### config.mk
export PLATFORM = asap7
export DESIGN_NAME = bram_arbiter
export DESIGN_NICKNAME = d
export VERILOG_FILES = /design/src/rtl/bram_arbiter.sv
export SDC_FILE = /design/constraint.sdc
export NUM_CORES = 1
export LEC_CHECK = 0
export ABC_CLOCK_PERIOD_IN_PS = 210
export BUFFER_PORTS_ARGS = -buffer_cell BUFx4_ASAP7_75t_R
export CAP_MARGIN = 25
export CORE_MARGIN = 1
export CORE_UTILIZATION = 42
export CORNER = TC
export DETAILED_ROUTE_END_ITERATION = 8
export GPL_ROUTABILITY_DRIVEN = 0
export GPL_TIMING_DRIVEN = 0
export PLACE_DENSITY = 0.78
export SETUP_SLACK_MARGIN = 40.0
export SKIP_CTS_REPAIR_TIMING = 1
export SLEW_MARGIN = 20
export SYNTH_ARGS = -nofsm -noshare
export SYNTH_HDL_FRONTEND = slang
export SYNTH_SLANG_ARGS = --single-unit
### constraint.sdc
# times in ps, capacitances in fF
create_clock -name clk -period 210 [get_ports clk]
set_input_delay 10.5 -clock clk [delete_from_list [all_inputs] [get_ports clk]]
set_output_delay 10.5 -clock clk [all_outputs]
set_load 0.5 [all_outputs]
### src/rtl/bram_arbiter.sv
// Two-port round-robin arbiter in front of a single-port BRAM with one-cycle read latency.
// Tracks the owner of the in-flight access and keeps each port's last read word stable.
module bram_arbiter #(
  parameter int ADDR_W = 14,
  parameter int DATA_L = 4,
  localparam int DATA_W = DATA_L * 8
) (
  input  logic              clk,
  input  logic              rst,

  input  logic              p0_req_valid,
  output logic              p0_req_ready,
  input  logic [ADDR_W-1:0] p0_addr,
  input  logic [DATA_W-1:0] p0_wdata,
  input  logic [DATA_L-1:0] p0_sel,
  output logic              p0_rsp_valid,
  output logic [DATA_W-1:0] p0_rdata,

  input  logic              p1_req_valid,
  output logic              p1_req_ready,
  input  logic [ADDR_W-1:0] p1_addr,
  input  logic [DATA_W-1:0] p1_wdata,
  input  logic [DATA_L-1:0] p1_sel,
  output logic              p1_rsp_valid,
  output logic [DATA_W-1:0] p1_rdata,

  output logic [ADDR_W-1:0] bram_addr,
  output logic [DATA_W-1:0] bram_data_w,
  output logic [DATA_L-1:0] bram_sel,
  output logic              bram_en,
  input  logic [DATA_W-1:0] bram_data_r
);

  logic              last_grant;
  logic              pending_valid;
  logic              pending_port;
  logic [DATA_W-1:0] hold0;
  logic [DATA_W-1:0] hold1;
  logic              grant0;
  logic              grant1;

  // Under contention the port that did not win last time goes next.
  always_comb begin
    grant0 = 1'b0;
    grant1 = 1'b0;
    if (!rst) begin
      if (p0_req_valid && p1_req_valid) begin
        grant0 = last_grant;
        grant1 = !last_grant;
      end else begin
        grant0 = p0_req_valid;
        grant1 = p1_req_valid;
      end
    end
  end

  assign p0_req_ready = grant0;
  assign p1_req_ready = grant1;
  assign bram_en      = grant0 | grant1;

  always_comb begin
    bram_addr   = p0_addr;
    bram_data_w = p0_wdata;
    bram_sel    = p0_sel;
    if (grant1) begin
      bram_addr   = p1_addr;
      bram_data_w = p1_wdata;
      bram_sel    = p1_sel;
    end
  end

  // Reset in the response cycle swallows the response of the preceding grant.
  assign p0_rsp_valid = pending_valid && !pending_port && !rst;
  assign p1_rsp_valid = pending_valid &&  pending_port && !rst;

  assign p0_rdata = p0_rsp_valid ? bram_data_r : hold0;
  assign p1_rdata = p1_rsp_valid ? bram_data_r : hold1;

  always_ff @(posedge clk) begin
    if (rst) begin
      last_grant    <= 1'b1;
      pending_valid <= 1'b0;
      pending_port  <= 1'b0;
      hold0         <= '0;
      hold1         <= '0;
    end else begin
      if (grant0) begin
        last_grant <= 1'b0;
      end else if (grant1) begin
        last_grant <= 1'b1;
      end
      pending_valid <= grant0 | grant1;
      pending_port  <= grant1;
      if (p0_rsp_valid) begin
        hold0 <= bram_data_r;
      end
      if (p1_rsp_valid) begin
        hold1 <= bram_data_r;
      end
    end
  end

endmodule
==> out/results.txt, run 1 <==
The run finished, with violations left. The checks that failed: setup timing. Setup violations remaining at the end of the flow were counted as 118. After detailed routing, the M4 layer carries 329 um of wire. The first-pass GRT wire length is 2830 um, and the number of instances in the synthesized netlist is 485.

Final instance area: 108 um^2. Headroom to the max-slew limit came out at 81.8%. The M4 capacity usage during global routing is 9.54%, and the M2 layer wirelength in the final routing is 624 um. Number of hold-slack violations in the final timing report: 0.

The tool flagged a number of max-cap violations equal to 0. The startpoint of the worst-slack reg-to-reg timing path is pending_port. Clock tree synthesis selected as its root buffer the cell BUFx4_ASAP7_75t_R.

The transition time of the tightest slew-check pin is 58.4 ps. STA classifies the critical path startpoint as a flip-flop. In the post-synthesis netlist, the biggest area contributors are DFFHQNx1_ASAP7_75t_R, NAND2x1_ASAP7_75t_R, OA211x2_ASAP7_75t_R. The logs give 933 um for the amount of wire on M3 after detailed routing and 9 for the total CTS buffers.

Once the floorplan was initialized, standard cells occupied 43.1% of the core. The worst setup path is captured at a primary output. The smallest clock period supported by the final layout is computed as 295 ps. After clock tree synthesis, the clock-pin slew on the worst setup and hold paths is 23 ps.

The tightest min-delay check is of the in -> reg type. The sum of overflow across all layers after global routing is 0. Setup repair after global routing could not meet its margin everywhere.

After synthesis, flip-flops and latches occupy 33.2% of the total area. For the final setup slack of the worst path, the log shows -85.4 ps. The iteration-0 DRC count of the detailed router came out at 93.

The area share of the largest cell type after synthesis was 33.2%. The count of unique library cells instantiated by Yosys came out at 18. The die outline area was 192 um^2. 0 antenna diodes ended up in the layout. The number of global-route vias before repair came out at 5666. The fraction of the cycle the final worst path needs is 141%, and the clock latency reported for the late side of the worst-skew pair is 62 ps. The number of warnings issued by yosys was 1; the floorplan row count was 43. The logs give 21.3% for the routing usage on M2 and 2000 um for the routed wire length. The total area inside the core boundary comes to 137 um^2. The post-synthesis cell area is 58.9 um^2, and the placed standard-cell area is 93.9 um^2.

Overall power consumption after layout is estimated at 1.25 mW. Summed over all instances, the cell type with the most area after synthesis is DFFHQNx1_ASAP7_75t_R. Before CTS, the worst setup slack after placement is -24.7 ps. Entering global routing, the biggest net connects 12 pins. The worst endpoint required time is 200 ps.

The top-level port count was 255. The global routing's busiest layer was M3. The hold-critical path depth was 3; the number of iterations in the first detailed-routing pass was 4. The M3 track demand over resource is 21.5%, and the number of DRC violations after detailed routing is 0. In this run the critical register-to-register path is captured at hold0[18]. The total count of max-transition violations in the final report was 0; the average routed wire per standard cell was 2.19 um. The tools report the hold path startpoint as bram_data_r[25]. In this run the static leakage power is 127 nW.

In the final timing run, aggregate negative setup slack is -9167 ps. Path type of the worst setup path: reg -> out. TritonCTS built the clock tree. The upper clock frequency limit is 3390 MHz. The H-tree was split into 3 levels. The worst path arrival time was 285 ps; the signed area change from the synthesized netlist to the final layout was 83.1%. Count of vias placed by the detailed router: 5979. In the routed layout, each cell is associated on average with a via count of 6.56.

The number of sinks driven by the clock tree is 67, and the number of buffers inserted by port buffering is 254. The x dimension of the die is 13.8 um, and the number of nets in the final layout is 957. The power density normalized to cell area came out at 11600 nW/um^2. Counting along the longest clock path gives a buffer depth of 2.

The number of nets in the synthesized netlist is 621. The worst register-to-register path has a depth of 6. Across every metal layer, demand over resource in global routing totals 11.6%. The worst clock skew is 3.23 ps, and the number of register bits inferred by synthesis is 67. Maximum vdd ir drop: 6.04 mV. The die span in y is 13.8 um. The placed wire-length estimate after detailed placement is 1530 um, and the worst-path maximum fanout is 5.

The capture endpoint of the worst hold path was hold0[25]. The post-route netlist has 79.8% of its cells at a drive strength greater than 1. The reg-to-reg setup timing slack is 9 ps, and the average instance area after synthesis is 0.121 um^2. The detail route stage leaves a number of antenna-violating nets equal to 0.
-- worst max-delay path, stage by stage, from the launching register on --
cell                  delay, ps
DFFHQNx1_ASAP7_75t_R         63
OAI21x1_ASAP7_75t_R          39
INVx2_ASAP7_75t_R            25
BUFx6f_ASAP7_75t_R           26
AND2x2_ASAP7_75t_R           19
AO21x2_ASAP7_75t_R           24
BUFx4_ASAP7_75t_R            25
-- per-stage QoR --
step | hold slack [ps] | instances | utilization (%)
3_3_place_gp | 33.9 | 825 | 68.7
5_1_grt | 0.289 | 912 | 78.9
3_5_place_dp | 34.5 | 825 | 68.7
2_1_floorplan | 7.36 | 485 | -
6_report | 4.86 | 912 | 78.9
4_1_cts | -34.7 | 841 | 70.4
-- placed cells by master, fill, tap and decap left out --
master,instances
INVx2_ASAP7_75t_R,3
BUFx24_ASAP7_75t_R,1
DFFHQNx1_ASAP7_75t_R,67
AOI21x1_ASAP7_75t_R,1
BUFx2_ASAP7_75t_R,46
AO21x1_ASAP7_75t_R,33
BUFx10_ASAP7_75t_R,4
AND2x4_ASAP7_75t_R,21
NAND2x2_ASAP7_75t_R,48
AND2x2_ASAP7_75t_R,31
NOR2x2_ASAP7_75t_R,21
OA211x2_ASAP7_75t_R,64
INVx4_ASAP7_75t_R,1
NOR2x1_ASAP7_75t_R,12
OR3x1_ASAP7_75t_R,1
INVx1_ASAP7_75t_R,3
BUFx4f_ASAP7_75t_R,27
BUFx3_ASAP7_75t_R,20
OR2x2_ASAP7_75t_R,2
BUFx4_ASAP7_75t_R,214
OA21x2_ASAP7_75t_R,34
BUFx12f_ASAP7_75t_R,25
BUFx6f_ASAP7_75t_R,48
NAND2x1_ASAP7_75t_R,48
AO21x2_ASAP7_75t_R,49
OAI21x1_ASAP7_75t_R,2
-- registers in the layout (all words and copies together), names as in the netlist --
name and count:
hold1 32, hold0 32, last_grant 1, pending_port 1, pending_valid 1
-- power breakdown --
group / internal (mW) / switching (mW) / leakage (nW)
registers: 0.405 / 0.0284 / 15.0
clock network: 0.220 / 0.136 / 3.29
logic: 0.310 / 0.146 / 109
-- layout make-up --
type                            instances  area, um^2
Clock buffer                           16        2.41
Inverter                                6       0.335
Fill cell                             630        28.8
Timing Repair inverter                  1      0.0583
Sequential cell                        67        19.5
Buffer                                 45        7.25
Tap cell                               86        2.51
Multi-Input combinational cell        367        40.5
Timing Repair Buffer                  324        35.3
-- Yosys cell counts --
cell type	n
NAND2x1_ASAP7_75t_R	96
DFFHQNx1_ASAP7_75t_R	67
OA211x2_ASAP7_75t_R	64
AND2x2_ASAP7_75t_R	52
AO21x2_ASAP7_75t_R	49
OA21x2_ASAP7_75t_R	34
AO21x1_ASAP7_75t_R	33
NOR2x1_ASAP7_75t_R	33
BUFx2_ASAP7_75t_R	30
BUFx3_ASAP7_75t_R	10
BUFx6f_ASAP7_75t_R	5
INVx1_ASAP7_75t_R	4
OAI21x1_ASAP7_75t_R	2
OR2x2_ASAP7_75t_R	2
AOI21x1_ASAP7_75t_R	1
INVx2_ASAP7_75t_R	1
INVx4_ASAP7_75t_R	1
OR3x1_ASAP7_75t_R	1
-- worst max-delay path by stage --
stage                           end  slack [ps]  startpoint
global route        bram_data_w[25]         -98  last_grant
detailed placement      bram_sel[2]         -25  last_grant
floorplan              bram_addr[0]          15  last_grant
finish              bram_data_w[25]         -85  last_grant
global placement    bram_data_w[17]         -24  last_grant
CTS                 bram_data_w[26]         -96  last_grant
-- cells by family after synthesis --
group	after synthesis	share of synthesized area, %
DFF	67	33.2
and+or+nand+nor	184	27.3
AOI/OAI and AO/OA	183	32.5
buffers and inverters	51	6.98
-- per-layer routing --
layer	part of all wire [%]	vias to the layer above
M7	0	-
M5	5.5	0
M1	-	2327
M4	16	121
M6	0	0
M3	47	456
M2	31	3075
(Power assumes the default switching activity.)
==> inputs of run 2 (changes only) <==
- CORE_UTILIZATION: 42 -> 35
- PLACE_DENSITY: 0.78 -> 0.68
==> run 2 against run 1 <==
The run still ends with setup timing unresolved. Hold slack lost 0.48 ps. Maximum frequency fell by 0.49%. Register-to-register slack got worse by 17 ps. Combinational power up 3%. Power up 1.0%. Final cell count grew 1.3%. Critical path type unchanged. Largest power group unchanged. Highest routed layer unchanged.
==> out/results.txt, run 2 (synthesis results as in run 1) <==
The most common cell after layout, fill and taps aside was BUFx4_ASAP7_75t_R. The post-place setup slack was -26.1 ps (-1.38 ps); the first-pass GRT wire length was 2900 um (+2.5%). The worst hold path begins at bram_data_r[24]. The normalized max-slew margin is 83.7% (+2.0 points). The number of hold-slack violations in the final timing report came out at 0 (unchanged).

The transition time of the tightest slew-check pin works out to 52.1 ps (-6.31 ps). The run gives 224 um^2 (+17%) as the die outline area. For the worst endpoint required time, the log shows 200 ps (about the same). The upper clock frequency limit is 3370 MHz (-0.49%), and the placed standard-cell area is 94.1 um^2 (+0.25%). The final instance area was 108 um^2 (+0.54%); the number of buffers inserted by port buffering was 254 (unchanged). The worst-path maximum fanout is 10 (+5), and the power density normalized to cell area is 11600 nW/um^2 (+0.50%). The tools report the M4 capacity usage during global routing as 8.09% (-1.5 points). Layout cell share with drive strength beyond 1: 79.9% (+0.097 points). The average routed wire per standard cell was 2.21 um (+1.1%); the max-cap check violation count was 0 (unchanged). The total count of max-transition violations in the final report was 0 (unchanged). The kind of cell with the highest combined delay along the critical path is buffers and inverters. After global routing, the most crowded layer is M3. Vias per cell: 6.45 (-1.6%). The tools report the largest buffer count on any clock path as 2 (unchanged). For the cell count after placement, the log shows 833 (+0.97%). The fraction of the cycle the final worst path needs came out at 141% (+0.69 points).

TritonCTS built the clock tree. The number of nets in the final layout was 961 (+0.42%). The total CTS buffers is 9 (unchanged), and the signed area change from the synthesized netlist to the final layout is 84.1%. The tools report the routing usage on M2 as 18.8% (-2.6 points). The setup violation total in the final timing report came out at 132 (+12%). The number of iterations in the first detailed-routing pass came out at 2 (-2). The routed wire length is 2050 um (+2.5%). The logs give 0 (unchanged) for the number of DRC violations after detailed routing and 0 (unchanged) for the number of antenna repair diodes. The tools report the worst path arrival time as 286 ps (about the same). The critical path's largest stage delay works out to 65 ps (about the same).

The worst path buffer plus inverter count works out to 3 (unchanged). The tools report the post-route core utilization as 66.2% (-13 points). The logs give 19.3% (-2.2 points) for the M3 track demand over resource and 47 (-49%) for the iteration-0 DRC count of the detailed router. Reg-to-reg setup timing slack: -8 ps (-17 ps).

The tools report the count of vias placed by the detailed router as 5961 (-0.30%). Walking the worst path, the cells encountered are OAI21x1 > INVx4 > BUFx6f > AND2x2 > AO21x2 > BUFx4. The worst setup path is captured at a primary output. The antenna violation net count after detailed routing came out at 0 (unchanged).

CTS clock-pin slew for the worst setup and hold paths: 23 ps (about the same). The worst clock skew is 3.28 ps (+0.0537 ps). The largest registers in the layout are hold0: 32 flops, hold1: 32 flops. The count of placed standard cells in the final layout, fillers left out is 924 (+1.3%), and the post-layout minimum cycle time is 297 ps (+1.46 ps). The total number of H-tree levels was 3 (unchanged).

The sum of overflow across all layers after global routing was 0 (unchanged); the total of fill cells in the finished design was 859 (+36%). X dimension of the die: 15.0 um (+8.2%). The clock root buffer master is BUFx4_ASAP7_75t_R. Pin count of the biggest net entering global routing: 12 (unchanged). The top-level port count was 255 (unchanged). The path with the worst hold slack has its endpoint at hold1[24]. The critical path in this run is classified as reg -> out. The tools report the number of global-route vias before repair as 5655 (-0.19%). The top cell types in the final layout, fill and taps aside, are BUFx4_ASAP7_75t_R, DFFHQNx1_ASAP7_75t_R, OA211x2_ASAP7_75t_R. Setup repair after global routing could not meet its margin everywhere. STA classifies the critical path startpoint as a flip-flop. Maximum vdd ir drop: 4.33 mV (-28%). The tools report the placed wire-length estimate after detailed placement as 1590 um (+4.3%). The endpoint of the most critical register-to-register path was hold1[8].

The die span in y is 15.0 um (+8.2%). Final setup slack of the worst path: -86.8 ps (-1.46 ps). The depth of the worst register-to-register path was 6 (unchanged). The run gives 10.2% (-1.4 points) as the overall global routing resource usage. The overall power was 1.26 mW (+1.0%); the hold-critical path depth was 3 (unchanged). The worst register-to-register path begins at pending_valid. The class of the tightest hold or removal check is in -> reg. The slowest stage of the critical path belongs to the cell DFFHQNx1_ASAP7_75t_R. The flow ran to the end, but the final reports show violations. The clock latency reported for the late side of the worst-skew pair is 62 ps (about the same), and the reported leakage power is 127 nW (about the same).

The final reports fail on setup timing. Number of sinks driven by the clock tree: 67 (unchanged). The floorplan row count came out at 47 (+9.3%). The run gives 36.0% (-7.1 points) as the starting utilization of the core area. The core footprint was 164 um^2 (+20%).
-- run 2: where the power goes --
group	internal (mW)	switching, mW	total, mW
Clock	0.220	0.138	0.359
Combinational	0.320	0.148	0.468
Sequential	0.405	0.0285	0.433
-- run 2: how the worst max path moves through the flow --
stage	from	endpoint	slack, ps	cells after the start
6_report	last_grant	bram_addr[4]	-87	6
5_1_grt	last_grant	bram_addr[4]	-97	6
4_1_cts	last_grant	bram_data_w[21]	-98	6
3_5_place_dp	last_grant	bram_data_w[21]	-26	6
3_3_place_gp	last_grant	bram_data_w[4]	-25	6
2_1_floorplan	last_grant	bram_addr[0]	15	5
-- run 2: per-stage QoR --
step                      hold WS (ps)  TNS [ps]
after global routing             0.309    -10595
final                             4.38     -9104
after floorplan                   7.36         0
after global placement            34.2     -1882
after detailed placement          34.9     -1938
after CTS                        -35.0    -10133
-- run 2: layout make-up --
type | instances | area (um^2) | share of cell area (%)
Buffer | 45 | 7.67 | 7.07
Tap cell | 94 | 2.74 | 2.53
Multi-Input combinational cell | 367 | 40.1 | 37.0
Timing Repair Buffer | 329 | 35.7 | 32.9
Clock buffer | 16 | 2.41 | 2.22
Sequential cell | 67 | 19.5 | 18.0
Inverter | 6 | 0.321 | 0.296
-- run 2: worst reg2reg max path: cells and delay by family, from the launching register on --
| kind | cells | stage delay, ps |
|---|---|---|
| buffers and inverters | 4 | 89 |
| flip-flops | 1 | 57 |
| AO/OA/AOI/OAI | 1 | 34 |
| AND/OR/NAND/NOR | 1 | 32 |
-- run 2: layer usage --
metal | routed length, um | vias up
M1 | - | 2335
M2 | 672 | 3076
M3 | 949 | 445
M4 | 320 | 105
M5 | 104 | 0
M6 | 0 | 0
M7 | 0 | -
